--- config.mk ---
export PLATFORM = ihp-sg13g2
export DESIGN_NAME = div_seq_flat
export DESIGN_NICKNAME = d
export VERILOG_FILES = /design/src/rtl/div_seq_pkg.sv /design/src/rtl/div_seq_if.sv /design/src/rtl/div_step.sv /design/src/rtl/div_seq.sv /design/src/flat_wrapper.sv
export SDC_FILE = /design/constraint.sdc
export NUM_CORES = 1
export LEC_CHECK = 0
export ABC_CLOCK_PERIOD_IN_PS = 3050
export BUFFER_PORTS_ARGS = -buffer_cell sg13g2_buf_4
export CAP_MARGIN = 20
export CORE_ASPECT_RATIO = 1.5
export CORE_MARGIN = 24
export CORE_UTILIZATION = 44
export CTS_CLUSTER_DIAMETER = 30
export DETAILED_ROUTE_END_ITERATION = 8
export SLEW_MARGIN = 30
export SYNTH_ARGS = -nofsm -noshare
export SYNTH_HDL_FRONTEND = slang
export SYNTH_SLANG_ARGS = --single-unit
--- constraint.sdc ---
create_clock -name clk -period 3.05 [get_ports clk]
set_input_delay 0.4575 -clock clk [delete_from_list [all_inputs] [get_ports clk]]
set_output_delay 0.4575 -clock clk [all_outputs]
set_load 0.05 [all_outputs]
--- src/rtl/div_seq_pkg.sv ---
// Shared types and constants for the sequential MIPS divider.
package div_seq_pkg;

  localparam int unsigned Width = 32;
  localparam int unsigned CntW  = $clog2(Width);

  // Quotient reported when the divisor is zero.
  localparam logic [Width-1:0] DivZeroQuo = '1;

  typedef enum logic [1:0] {
    StIdle,
    StBusy,
    StDone
  } state_e;

  function automatic logic [Width-1:0] cond_neg(input logic [Width-1:0] v, input logic neg);
    return neg ? (~v + Width'(1)) : v;
  endfunction

endpackage

--- src/rtl/div_seq_if.sv ---
// Execute-stage handshake between the pipeline (master) and the divider (slave).
interface div_seq_if #(
  parameter int unsigned WIDTH = 32
) ();

  logic             startE;
  logic             signE;
  logic [WIDTH-1:0] srcaE;
  logic [WIDTH-1:0] srcbE;
  logic             flushE;
  logic             holdE;
  logic             stall_divE;
  logic             readyE;
  logic [WIDTH-1:0] hiE;
  logic [WIDTH-1:0] loE;
  logic             divzeroE;

  modport master (
    output startE, signE, srcaE, srcbE, flushE, holdE,
    input  stall_divE, readyE, hiE, loE, divzeroE
  );

  modport slave (
    input  startE, signE, srcaE, srcbE, flushE, holdE,
    output stall_divE, readyE, hiE, loE, divzeroE
  );

endinterface

--- src/rtl/div_step.sv ---
// One restoring shift-subtract iteration: shifts the next dividend bit into the
// partial remainder and emits one quotient bit.
module div_step #(
  parameter int unsigned WIDTH = 32
) (
  input  logic [WIDTH-1:0] rem_i,
  input  logic [WIDTH-1:0] quo_i,
  input  logic [WIDTH-1:0] div_i,
  output logic [WIDTH-1:0] rem_o,
  output logic [WIDTH-1:0] quo_o
);

  logic [WIDTH:0] trial;

  always_comb begin
    // Top bit of the widened difference is the borrow.
    trial = {rem_i, quo_i[WIDTH-1]} - {1'b0, div_i};
    if (trial[WIDTH]) begin
      rem_o = {rem_i[WIDTH-2:0], quo_i[WIDTH-1]};
      quo_o = {quo_i[WIDTH-2:0], 1'b0};
    end else begin
      rem_o = trial[WIDTH-1:0];
      quo_o = {quo_i[WIDTH-2:0], 1'b1};
    end
  end

endmodule

--- src/rtl/div_seq.sv ---
// Sequential MIPS DIV/DIVU unit: FSM, step counter and sign fix-up around div_step.
// Define DIV_EARLY_OUT_EN to finish divide-by-zero and |a| < |b| in one cycle.
module div_seq
  import div_seq_pkg::*;
#(
  parameter int unsigned WIDTH = Width
) (
  input logic       clk,
  input logic       rst,
  div_seq_if.slave  dif
);

  state_e            state_q, state_d;
  logic [CntW-1:0]   cnt_q, cnt_d;
  logic [WIDTH-1:0]  rem_q, rem_d;
  logic [WIDTH-1:0]  quo_q, quo_d;
  logic [WIDTH-1:0]  dvs_q, dvs_d;
  logic              qneg_q, qneg_d;
  logic              rneg_q, rneg_d;
  logic              dz_q, dz_d;

  logic              a_neg, b_neg, go, early, done;
  logic [WIDTH-1:0]  a_mag, b_mag, step_rem, step_quo;

  assign a_neg = dif.signE & dif.srcaE[WIDTH-1];
  assign b_neg = dif.signE & dif.srcbE[WIDTH-1];
  assign a_mag = cond_neg(dif.srcaE, a_neg);
  assign b_mag = cond_neg(dif.srcbE, b_neg);
  assign go    = (state_q == StIdle) & dif.startE & ~dif.flushE;
  assign done  = (state_q == StDone);

`ifdef DIV_EARLY_OUT_EN
  assign early = (dif.srcbE == '0) | (a_mag < b_mag);
`else
  assign early = 1'b0;
`endif

  div_step #(
    .WIDTH (WIDTH)
  ) u_step (
    .rem_i (rem_q),
    .quo_i (quo_q),
    .div_i (dvs_q),
    .rem_o (step_rem),
    .quo_o (step_quo)
  );

  always_comb begin
    state_d = state_q;
    cnt_d   = cnt_q;
    rem_d   = rem_q;
    quo_d   = quo_q;
    dvs_d   = dvs_q;
    qneg_d  = qneg_q;
    rneg_d  = rneg_q;
    dz_d    = dz_q;
    unique case (state_q)
      StIdle: begin
        if (go) begin
          qneg_d = a_neg ^ b_neg;
          rneg_d = a_neg;
          dz_d   = (dif.srcbE == '0);
          dvs_d  = b_mag;
          cnt_d  = '0;
          if (early) begin
            // Quotient is zero (or overridden); remainder is the dividend itself.
            rem_d   = a_mag;
            quo_d   = '0;
            state_d = StDone;
          end else begin
            rem_d   = '0;
            quo_d   = a_mag;
            state_d = StBusy;
          end
        end
      end
      StBusy: begin
        rem_d = step_rem;
        quo_d = step_quo;
        cnt_d = cnt_q + CntW'(1);
        if (cnt_q == CntW'(WIDTH - 1)) state_d = StDone;
      end
      StDone: begin
        if (!dif.holdE) state_d = StIdle;
      end
      default: state_d = StIdle;
    endcase
    if (dif.flushE) state_d = StIdle;
  end

  always_ff @(posedge clk) begin
    if (rst) begin
      state_q <= StIdle;
      cnt_q   <= '0;
      rem_q   <= '0;
      quo_q   <= '0;
      dvs_q   <= '0;
      qneg_q  <= 1'b0;
      rneg_q  <= 1'b0;
      dz_q    <= 1'b0;
    end else begin
      state_q <= state_d;
      cnt_q   <= cnt_d;
      rem_q   <= rem_d;
      quo_q   <= quo_d;
      dvs_q   <= dvs_d;
      qneg_q  <= qneg_d;
      rneg_q  <= rneg_d;
      dz_q    <= dz_d;
    end
  end

  // Results are forced to zero outside DONE so reset and killed ops read as zero.
  always_comb begin
    dif.stall_divE = go | (state_q == StBusy);
    dif.readyE     = done;
    dif.divzeroE   = done & dz_q;
    dif.hiE        = '0;
    dif.loE        = '0;
    if (done) begin
      dif.hiE = cond_neg(rem_q, rneg_q);
      dif.loE = dz_q ? DivZeroQuo : cond_neg(quo_q, qneg_q);
    end
  end

endmodule

--- src/flat_wrapper.sv ---
// flat-port wrapper written by rule: the top's interface ports become plain ports
module div_seq_flat import div_seq_pkg::*;
#(
  parameter int unsigned WIDTH = Width
)
  (clk, rst, dif_startE, dif_signE, dif_srcaE, dif_srcbE, dif_flushE, dif_holdE, dif_stall_divE, dif_readyE, dif_hiE, dif_loE, dif_divzeroE);
  div_seq_if #(.WIDTH(WIDTH)) dif_i ();
  input logic clk;
  input logic rst;
  input wire logic [$bits(dif_i.startE)-1:0] dif_startE;
  input wire logic [$bits(dif_i.signE)-1:0] dif_signE;
  input wire logic [$bits(dif_i.srcaE)-1:0] dif_srcaE;
  input wire logic [$bits(dif_i.srcbE)-1:0] dif_srcbE;
  input wire logic [$bits(dif_i.flushE)-1:0] dif_flushE;
  input wire logic [$bits(dif_i.holdE)-1:0] dif_holdE;
  output wire logic [$bits(dif_i.stall_divE)-1:0] dif_stall_divE;
  output wire logic [$bits(dif_i.readyE)-1:0] dif_readyE;
  output wire logic [$bits(dif_i.hiE)-1:0] dif_hiE;
  output wire logic [$bits(dif_i.loE)-1:0] dif_loE;
  output wire logic [$bits(dif_i.divzeroE)-1:0] dif_divzeroE;
  assign dif_i.startE = dif_startE;
  assign dif_i.signE = dif_signE;
  assign dif_i.srcaE = dif_srcaE;
  assign dif_i.srcbE = dif_srcbE;
  assign dif_i.flushE = dif_flushE;
  assign dif_i.holdE = dif_holdE;
  assign dif_stall_divE = dif_i.stall_divE;
  assign dif_readyE = dif_i.readyE;
  assign dif_hiE = dif_i.hiE;
  assign dif_loE = dif_i.loE;
  assign dif_divzeroE = dif_i.divzeroE;
  div_seq #(.WIDTH(WIDTH)) u_core (.clk(clk), .rst(rst), .dif(dif_i));
endmodule
Word-level counts from Yosys, hierarchy flattened
Index checks and enable logic that the tools add are counted.
Widths: inputs -> output; s select.

cells by class
  bitwise logic cells = 12
  multiply operators = 0
  magnitude comparators = 0
  divide/modulo/power cells = 0
  reductions and logical operators = 7
  equality and inequality tests = 6
  shifts and indexed selects = 0
  $add $sub $neg = 6
  muxes and demuxes = 19

operators by type and width
  operator               count
  $mux 32                10
  $add 32x1->32 const B  4
  $not 32->32            4
  $pmux 32 s2            2
  $sub 33x32->33         1
  $logic_not 32->1       1
  $pmux 5 s2             1
  $mux 2                 3
  $pmux 2 s3             1
  $add 5x1->5 const B    1
  $and 1x1->1            5
  $eq 5x5->1 const B     1
  $mux 5                 1
  $ne 2x1->1 const B     2
  $reduce_and 2->1       2
  $reduce_and 3->1       1
  $eq 2x1->1 const B     1
  $eq 2x2->1 const B     1
  $logic_not 2->1        1
  $ne 2x2->1 const B     1
  $reduce_bool 2->1      1
  $reduce_or 2->1        1
  $mux 1                 1
  $not 1->1              1
  other kinds (2)        2

word-level totals
  register bits = 106
  output and inout bits = 67
  bits in latches = 0
  memory bits (read-only) = 0
  bits in writable memories = 0
  memories kept = 0
  bits of input ports = 70
  word-level logic and storage cells = 58

Depth between registers and ports, before layout
Gate-level depths: netlist of run 1.

  word-level depth = 5
  gate-level depth with buffers = 17
  depth with buffers taken out = 12

Cells and area by module
Synthesis of run 1 repeated with hierarchy kept, for this count alone.

unflattened totals
  cells, all modules = 2049
  area, all modules = 24324.6 µm²

by module, submodules not included
  module    cells an instance  area each (µm²)  instances  seq. area each (µm²)
  div_seq   1169               15583.4          1          5192.8
  div_step  880                8741.2           1          0.0

Worst setup path after synthesis of run 1
No wires, ideal clock.

  path type = flip-flop to output port
  start point = register u_core.rem_q[0]
  end point = output dif_hiE[30]
  buffers on the path = 4
  stages on the path, launching flop included = 17
  required time = 2.592 ns
  data arrival time = 2.390 ns
  setup slack = 0.203 ns
  cells stage by stage = dfrbpq_1 buf_4 or4_1 buf_1 nor4_2 nand4_1 nand3b_1 or4_1 or3_1 buf_2 or3_1 or3_1 buf_2 nor3_1 nor2b_1 xnor2_1 nor2_1

on the way
  cells in the longest elaborated chain, start to end = 4

RTL lines
  what                    line                source
  from (decl)             div_seq.sv:15       logic [WIDTH-1:0] rem_q, rem_d;
  from (signal assigned)  div_seq.sv:104      rem_q <= rem_d;
  $not 32->32             div_seq_pkg.sv:17   return neg ? (~v + Width'(1)) : v;
  $add 32x1->32           div_seq_pkg.sv:17
  $mux 32                 div_seq_pkg.sv:17
  $mux 32                 div_seq.sv:120      if (done) begin
  to (decl)               flat_wrapper.sv:18  output wire logic [$bits(dif_i.hiE)-1:0] dif_hiE;

Every way passes these cells.

Worst setup path in the final report of run 1
  start point = register u_core.rem_q[3]
  end point = output dif_hiE[31]

The elaborated chain is that of the path after synthesis.

==> metrics.yaml, run 1 <==
clk_pin_slew_ns: 0.03
ant_nets: 0
endpoint_kind: "output pin"
power_mw: 3.80
wl_per_cell_um: 23.4
routabilityCongestion: 0.521
path_class: "register to output pin"
startpoint_type: "register"
grt_pass1_wl_um: 59500
arrival_ns: 2.55
yosysTopAreaCellShare_pct: 30.7
fin_crit_ns: 3.00
synth_top_cell_by_area: "dfrbpq_1"
antenna_found_initial: 0
netlist_instances: 1343
critPathMaxFanout: 2
yosysWarningCount: 1
yosys-top-cells-area: "dfrbpq_1, xnor2_1, nor2_1, nand2_1, o21ai_1"
status: "finished, violations left"
synth.distinct_cells: 36
cts_buffer_depth: 2
synth.avg_cell_area_um2: 12.6
drv_slew: 0
dieWidth_um: 208
multiInputGateArea_um2: 10500
fill_cells: 2241
skew_ns: 0.00630
hold_violations: 0
slew-limit-headroom_pct: 83.0
htree_levels: 4
dieArea_um2: 60000
final_common_cell: "nor2_1"
hpwl_um: 31500
syn-cell-area_um2: 16900
grt_usage_pct: 8.44
drt_drc_violations_left: 0
power_density_nw_per_um2: 185
core_um2: 37500
postPlaceCellArea_um2: 19600
whs_ns: 0.306
setup_viol: 0
stdcell_area_um2: 20600
finalCritPeriodShare_pct: 98.4
seq_area_frac_synth_pct: 30.7
grt_pass1_vias: 9242
synth-seq-cells: 106
io_pins: 137
io_buffers: 136
grt-ovfl-total: 0
start_util_pct: 45.2
hp-class: "register to register"
layout_common_cells: "nor2_1, nand2_1, buf_4"
fanout_violations: 1
cts_tree: "done"
numCtsBuffers: 17
vias: 9262
die_h_um: 288
ctsHoldBuffers: 0
drive_above_1_share_pct: 11.0
irDropWorstVdd_mv: 4.70
grt_max_degree: 17
firstDrtPassIters: 5
cts.sinks: 106
required_ns: 2.59
rsz0062_at_grt: "yes"
p_leak_nw: 1150
area_growth_pct: 21.5
fp-row-count: 62
ff_latch_area_um2: 5200
viasPerCell: 5.70
cts_root_buf: "buf_8"
tightest_slew_ns: 0.425
fin_util_pct: 54.9
dr.first_iter.drc_count: 457
violations: "max-fanout violations"
drt_wl_total_um: 38000
n_tap_cell: 0
finish.net_count: 1690
n_antenna_cell: 0
fmax_mhz: 333
maxCapViolCount: 0
clock_latency_ns: 0.30
stage by stage:
| stage | cells | worst slack, ns | TNS, ns |
|---|---|---|---|
| 2_1_floorplan | 1448 | 0.203 | 0 |
| 3_3_place_gp | 1589 | 0.122 | 0 |
| 3_5_place_dp | 1589 | 0.0510 | 0 |
| 4_1_cts | 1625 | -0.0192 | -0.0203 |
| 5_1_grt | 1624 | -0.166 | -0.539 |
| 6_report | 1624 | 0.0473 | 0 |
cell type report:
type | instances | area share, %
Multi-Input combinational cell | 1055 | 50.9
Sequential cell | 106 | 25.3
Timing Repair Buffer | 269 | 14.6
Tie cell | 106 | 3.74
Clock buffer | 17 | 3.64
Inverter | 65 | 1.72
Clock inverter | 6 | 0.159
path summary, 6_finish.rpt:
path                   start               to  slack [ns]  depth (start not counted)
min              u_core.dz_q      u_core.dz_q        0.31                          2
min reg2reg      u_core.dz_q      u_core.dz_q        0.31                          2
max reg2reg  u_core.rem_q[0]  u_core.rem_q[0]        0.37                         17
max          u_core.rem_q[3]      dif_hiE[31]        0.05                         13
cell usage after synthesis:
| cell type | n |
|---|---|
| nor2_1 | 171 |
| nand2_1 | 150 |
| o21ai_1 | 117 |
| xnor2_1 | 116 |
| dfrbpq_1 | 106 |
| a21oi_1 | 104 |
| buf_1 | 99 |
| nor3_1 | 70 |
| inv_1 | 65 |
| xor2_1 | 60 |
| nor2b_1 | 40 |
| a22oi_1 | 39 |
| nand2b_1 | 27 |
| or2_1 | 26 |
| nand3_1 | 19 |
| and2_1 | 16 |
| nand4_1 | 16 |
| nor4_1 | 16 |
| a221oi_1 | 13 |
| or3_1 | 12 |
| or4_1 | 11 |
| a21o_1 | 9 |
| buf_2 | 7 |
| buf_4 | 7 |
| nand3b_1 | 5 |
| nor4_2 | 5 |
| and3_1 | 3 |
| buf_8 | 3 |
| or2_2 | 3 |
| mux2_1 | 2 |
| a21oi_2 | 1 |
| and4_1 | 1 |
| nor3_2 | 1 |
| or3_2 | 1 |
| or4_2 | 1 |
| tiehi | 1 |
state kept, by name (all words and copies together), names as in the netlist:
name / flops
u_core.dvs_q: 32
u_core.quo_q: 32
u_core.rem_q: 32
u_core.cnt_q: 5
u_core.state_q: 2
u_core.dz_q: 1
u_core.qneg_q: 1
u_core.rneg_q: 1
worst max-delay path, cell delays in order (launching register included):
cell and delay (ns):
dfrbpq_1 0.17, or4_1 0.23, nor4_2 0.17, nand4_1 0.19
nand3b_1 0.18, or4_1 0.21, or3_1 0.16, or3_1 0.15
or3_1 0.16, o21ai_1 0.20, xnor2_1 0.14, buf_2 0.14
nor2_2 0.05, buf_8 0.10
cells by family (layout without fill, tap and decap cells):
kind of cell,Yosys count,in the layout,synth area share [%]
buffers and inverters,181,357,7.72
AOI/OAI and AO/OA,283,283,16.2
xor gates and xnor gates,176,176,15.1
and+or+nand+nor,594,594,30.1
muxes,2,2,0.214
other,1,106,0.0429
DFF,106,106,30.7
repair_timing:
action	in CTS	in global routing
pin swaps	14	15
setup endpoints to repair	10	10
setup buffers	13	3
gates resized for setup	3	14
report_power, final:
group	switching, mW	internal [mW]
clock network	0.428	0.791
logic	0.307	0.245
registers	0.0549	1.97
total	0.790	3.01
per-layer routing:
metal   routed length [um]  GRT usage, %  up-vias
Metal2               21800          22.4     4091
Metal1                   -             -     5009
Metal5                   0             0        -
Metal4                1140        0.0572        0
Metal3               15100          12.2      162
No activity file was read; power rests on OpenSTA's default activity.
==> run 2: changes to the inputs <==
--- a/config.mk
+++ b/config.mk
@@ -5,7 +5,7 @@
 export SDC_FILE = /design/constraint.sdc
 export NUM_CORES = 1
 export LEC_CHECK = 0
-export ABC_CLOCK_PERIOD_IN_PS = 3050
+export ABC_CLOCK_PERIOD_IN_PS = 2600
 export BUFFER_PORTS_ARGS = -buffer_cell sg13g2_buf_4
 export CAP_MARGIN = 20
 export CORE_ASPECT_RATIO = 1.5
@@ -13,6 +13,7 @@
 export CORE_UTILIZATION = 44
 export CTS_CLUSTER_DIAMETER = 30
 export DETAILED_ROUTE_END_ITERATION = 8
+export PLACE_DENSITY = 0.66
 export SLEW_MARGIN = 30
 export SYNTH_ARGS = -nofsm -noshare
 export SYNTH_HDL_FRONTEND = slang
==> constraint.sdc (replaced) <==
create_clock -name clk -period 2.6 [get_ports clk]
set_input_delay 0.39 -clock clk [delete_from_list [all_inputs] [get_ports clk]]
set_output_delay 0.39 -clock clk [all_outputs]
set_load 0.05 [all_outputs]
==> run 2 against run 1 <==
The run ends with max-fanout violations, negative setup slack unresolved. Routed wire length up 0.83%. Worst hold slack worse by 0.061 ns. Flip-flop and latch count unchanged. Largest cell class unchanged.
==> metrics.yaml, run 2 (same netlist as run 1, synthesis figures left out) <==
drive_above_1_share_pct: 12.6  # +1.6 points
area_growth_pct: 24.4
switching_share_pct: 20.8  # +0.024 points
dr.first_iter.drc_count: 402  # -12%
core_um2: 37500  # unchanged
fanout_violations: 1  # unchanged
drt_wl_total_um: 38300  # +0.83%
metal4_usage_pct: 0.672  # +0.61 points
largestRegisters: "u_core.dvs_q x32, u_core.quo_q x32, u_core.rem_q x32"
antenna_found_initial: 0  # unchanged
n_antenna_cell: 0  # unchanged
status: "finished, violations left"
seq_power_share_pct: 52.9  # -0.4 points
wl_per_cell_um: 23.1  # -1.4%
fmax_mhz: 361
cts_root_buf: "buf_8"
drv_slew: 0  # unchanged
cts_buffer_depth: 2  # unchanged
combinationalPowerShare_pct: 15.4  # +0.8 points
finalCritPeriodShare_pct: 107
grt_usage_pct: 8.40  # -0.035 points
io_pins: 137  # unchanged
endpoint_kind: "output pin"
grt_max_degree: 17  # unchanged
crit_chain: "or4_1 > nor4_2 > nand4_1 > buf_2 > nand3b_1 > or4_1 > or3_1 > or3_1 > or3_1 > o21ai_1 > xnor2_1 > buf_2 > nor2_2 > buf_8"
n_tap_cell: 0  # unchanged
clock_latency_ns: 0.30  # about the same
worst_slack_ns: -0.174  # -0.221 ns
critPathMaxFanout: 2  # unchanged
fin_crit_ns: 2.77
maxCapViolCount: 0  # unchanged
skew_ns: 0.00463  # -0.00167 ns
p_leak_nw: 1120  # -2.6%
ant_nets: 0  # unchanged
grt_pass1_vias: 9084  # -1.7%
io_buffers: 136  # unchanged
tightest_slew_ns: 0.431  # +0.00528 ns
cpMaxStageDelayCell: "or4_1"
dieArea_um2: 60000  # unchanged
hold_violations: 0  # unchanged
cts_tree: "done"
fill_cells: 2251  # +0.45%
rsz0062_at_grt: "yes"
p_int_mw: 3.55  # +18%
ff_latch_area_um2: 5190  # about the same
clk_pin_slew_ns: 0.03  # about the same
violations: "max-fanout violations, negative setup slack"
final_common_cell: "nor2_1"
irDropWorstVdd_mv: 25.5  # +440%
hpwl_um: 32000  # +1.5%
drt_drc_violations_left: 0  # unchanged
arrival_ns: 2.38  # -0.17 ns
slew-limit-headroom_pct: 82.8  # -0.21 points
dieWidth_um: 208  # unchanged
switchingPower_mw: 0.935  # +18%
setup_viol: 13  # +13
vias: 9338  # +0.82%
fin_util_pct: 56.2  # +1.3 points
viasPerCell: 5.63  # -1.4%
htree_levels: 4  # unchanged
path_class: "register to output pin"
post-place-ws_ns: -0.0425  # -0.0935 ns
cts.sinks: 106  # unchanged
fp-row-count: 62  # unchanged
routabilityCongestion: 0.525  # +0.71%
start_util_pct: 45.2  # unchanged
die_h_um: 288  # unchanged
grt-busiest-layer: "Metal2"
layout_common_cells: "nor2_1, buf_1, nand2_1"
crit_top_cell: "or3_1"
slowest_delay_ns: 0.23  # about the same
grt-ovfl-total: 0  # unchanged
metal2_usage_pct: 22.3  # -0.13 points
numCtsBuffers: 17  # unchanged
grt_pass1_wl_um: 59200  # -0.58%
firstDrtPassIters: 4  # -1
finish.net_count: 1726  # +2.1%
clkPwrFrac_pct: 31.7  # -0.4 points
startpoint_type: "register"
power_density_nw_per_um2: 213  # +15%
gr-usage-metal3_pct: 11.7  # -0.52 points
multiInputGateArea_um2: 10500  # +0.80%
required_ns: 2.21  # -0.38 ns
hp-class: "primary input to register"
run 2: path summary, 6_finish.rpt:
check | from | endpoint | slack (ns) | cells after the start
worst max register to register | u_core.rem_q[0] | u_core.rem_q[6] | 0.03 | 16
worst min register to register | u_core.dz_q | u_core.dz_q | 0.29 | 2
worst max-delay path | u_core.rem_q[0] | dif_hiE[31] | -0.17 | 14
worst min-delay path | rst | u_core.rneg_q | 0.25 | 2
run 2: layer usage:
layer	routed length (um)	part of all wire (%)
Metal3	14700	38
Metal5	2	0.0052
Metal4	1730	4.5
Metal2	21900	57
run 2: area by class of cell:
class / count / area share, %
multi-input combinational: 1055 / 50.1
sequential: 106 / 24.7
timing repair buffer: 305 / 16.2
tie: 106 / 3.65
clock buffer: 17 / 3.56
inverter: 65 / 1.68
clock inverter: 6 / 0.155
run 2: power by group through the flow:
| stage | Clock, mW | Sequential (mW) | Combinational, mW |
|---|---|---|---|
| 2_1_floorplan | 0 | 2.37 | 0.472 |
| 3_3_place_gp | 0 | 2.39 | 0.639 |
| 3_5_place_dp | 0 | 2.39 | 0.648 |
| 4_1_cts | 1.45 | 2.37 | 0.681 |
| 5_1_grt | 1.51 | 2.38 | 0.765 |
| 6_report | 1.42 | 2.37 | 0.691 |
run 2: worst max-delay path, delay by kind of cell (launching register included):
family,cells,cell delay (ns)
buf+inv,3,0.32
compound gates,1,0.15
flops,1,0.17
xor+xnor,1,0.12
simple gates,9,1.34
run 2: stage by stage:
| stage | hold slack, ns | total power [mW] | setup TNS [ns] | cells | area (um^2) |
|---|---|---|---|---|---|
| floorplan | 0.263 | 2.84 | -0.0341 | 1448 | 17700 |
| global placement | 0.273 | 3.03 | -0.00134 | 1614 | 19800 |
| detailed placement | 0.280 | 3.04 | -0.0686 | 1614 | 19800 |
| CTS | 0.235 | 4.51 | -2.85 | 1663 | 21000 |
| global route | 0.231 | 4.66 | -9.70 | 1660 | 21100 |
| finish | 0.246 | 4.49 | -1.47 | 1660 | 21100 |
run 2: timing repair:
| item | 4_1_cts | 5_1_grt |
|---|---|---|
| endpoints found under the setup margin | 18 | 58 |
| gates resized for setup | 23 | 24 |
| setup buffers | 27 | 6 |
| pin swaps | 15 | 13 |
| hold buffers | 0 | 0 |
==> run 3: changes to the inputs <==
--- a/config.mk
+++ b/config.mk
@@ -14,6 +14,7 @@
 export CTS_CLUSTER_DIAMETER = 30
 export DETAILED_ROUTE_END_ITERATION = 8
 export PLACE_DENSITY = 0.66
+export SKIP_CTS_REPAIR_TIMING = 1
 export SLEW_MARGIN = 30
 export SYNTH_ARGS = -nofsm -noshare
 export SYNTH_HDL_FRONTEND = slang
==> run 3 against run 2 <==
The flow still finishes with violations (max-fanout violations, negative setup slack). Power shrank 0.40%. Fmax shrank 1.4%. Die area is the same. Global-route usage shrank 0.064 points. Final area shrank 0.17%. Worst hold slack lost 0.0024 ns. Sequential power is essentially flat. Critical path type unchanged. Largest cell class unchanged. Largest power group unchanged. Highest routed layer is now Metal4.
==> metrics.yaml, run 3 (same netlist as run 1, synthesis figures left out) <==
grt_pass1_vias: 8959  # -1.4%
skew_ns: 0.00467  # +0.0000390 ns
clk_pin_slew_ns: 0.03  # about the same
startpoint_type: "register"
fill_cells: 2263  # +0.53%
crit_start: "u_core.rem_q[0]"
grt_usage_pct: 8.34  # -0.064 points
power_density_nw_per_um2: 213  # -0.23%
finalCritPeriodShare_pct: 108  # +1.5 points
cts_tree: "done"
path_class: "register to output pin"
tightest_slew_ns: 0.455  # +0.0240 ns
power_mw: 4.47  # -0.40%
crit_chain: "or4_1 > nor4_2 > nand4_1 > buf_2 > nand3b_1 > or4_1 > or3_1 > or3_1 > or3_1 > o21ai_1 > xnor2_1 > buf_2 > nor2_2 > buf_8"
p_leak_nw: 1110  # -0.12%
grt_pass1_wl_um: 58700  # -0.91%
firstDrtPassIters: 4  # unchanged
numCtsBuffers: 17  # unchanged
hpwl_um: 32000  # unchanged
critPathMaxFanout: 2  # unchanged
drv_slew: 0  # unchanged
io_buffers: 136  # unchanged
endpoint_kind: "output pin"
n_tap_cell: 0  # unchanged
violations: "max-fanout violations, negative setup slack"
grt-ovfl-total: 0  # unchanged
wl_per_cell_um: 23.3  # +0.85%
dieArea_um2: 60000  # unchanged
io_pins: 137  # unchanged
viasPerCell: 5.63  # about the same
routabilityCongestion: 0.525  # unchanged
cts.sinks: 106  # unchanged
worstHoldStart: "rst"
r2r_start: "u_core.rem_q[0]"
critPathTopFamily: "simple AND/OR/NAND/NOR gates"
post-place-ws_ns: -0.0425  # unchanged
maxCapViolCount: 0  # unchanged
grt_max_degree: 17  # unchanged
final_common_cell: "nor2_1"
worst_slack_ns: -0.213  # -0.0387 ns
start_util_pct: 45.2  # unchanged
core_um2: 37500  # unchanged
rsz0062_at_grt: "yes"
setup_viol: 15  # +2
vias: 9281  # -0.61%
cts_root_buf: "buf_8"
layout_common_cells: "nor2_1, nand2_1, buf_1"
largestRegisters: "u_core.dvs_q x32, u_core.quo_q x32, u_core.rem_q x32"
hold_violations: 0  # unchanged
fmax_mhz: 356  # -1.4%
n_antenna_cell: 0  # unchanged
fanout_violations: 1  # unchanged
hp-class: "primary input to register"
slew-limit-headroom_pct: 81.9  # -0.96 points
setup_tns_ns: -1.84  # -0.373 ns
finish.net_count: 1715  # -0.64%
required_ns: 2.21  # about the same
antenna_found_initial: 0  # unchanged
fin_crit_ns: 2.81  # +0.0387 ns
drt_wl_total_um: 38400  # +0.18%
ant_nets: 0  # unchanged
irDropWorstVdd_mv: 10.7  # -58%
clock_latency_ns: 0.30  # about the same
area_growth_pct: 24.2
ff_latch_area_um2: 5190  # unchanged
multiInputGateArea_um2: 10600  # +0.50%
drive_above_1_share_pct: 13.2  # +0.57 points
arrival_ns: 2.42  # +0.04 ns
path_buf_inv: 3  # unchanged
dieWidth_um: 208  # unchanged
cpMaxStageDelayCell: "or4_1"
dr.first_iter.drc_count: 424  # +5.5%
crit_top_cell: "or3_1"
die_h_um: 288  # unchanged
slowest_delay_ns: 0.23  # about the same
status: "finished, violations left"
cts_buffer_depth: 2  # unchanged
htree_levels: 4  # unchanged
drt_drc_violations_left: 0  # unchanged
fp-row-count: 62  # unchanged
## run 3: cell types whose count changed in the layout (fill, tap and decap cells not counted), sizes merged
cell	change
buf	-11
## run 3: per-layer routing
layer	track usage, %	up-vias	wire, um
Metal3	11.7	175	14700
Metal4	0.607	0	1510
Metal5	0	-	0
Metal2	22.1	4055	22100
Metal1	-	5051	-
## run 3: cell type report
| type | instances | share of cell area, % |
|---|---|---|
| multi-input combinational | 1055 | 50.4 |
| sequential | 106 | 24.7 |
| timing repair buffer | 294 | 15.8 |
| tie | 106 | 3.66 |
| clock buffer | 17 | 3.56 |
| inverter | 65 | 1.68 |
| clock inverter | 6 | 0.155 |
## run 3: worst reg2reg max path, delay by kind of cell, from the launching register on
kind | cells | stage delay (ns)
AOI/OAI and AO/OA | 8 | 1.25
buffers and inverters | 5 | 0.64
and+or+nand+nor | 3 | 0.22
DFF | 1 | 0.18
xor gates and xnor gates | 1 | 0.10
## run 3: power by group
part	switching, mW	total [mW]	internal (mW)
logic	0.376	0.672	0.296
registers	0.0636	2.38	2.31
clock network	0.494	1.42	0.928
## run 3: final timing paths
check	to	slack, ns	cells past startpoint
worst max-delay path	dif_hiE[31]	-0.21	14
worst min-delay path	u_core.rneg_q	0.24	2
worst max register to register	u_core.rem_q[6]	0.08	17
worst min register to register	u_core.dz_q	0.29	2
## run 3: through the flow
step / hold slack, ns / util, % / std cells / area, um^2
CTS: 0.235 / 55.0 / 1637 / 20600
finish: 0.243 / 56.1 / 1649 / 21000
detailed placement: 0.280 / 53.0 / 1614 / 19800
global placement: 0.273 / 53.0 / 1614 / 19800
global route: 0.231 / 56.1 / 1649 / 21000
floorplan: 0.263 / - / 1448 / 17700
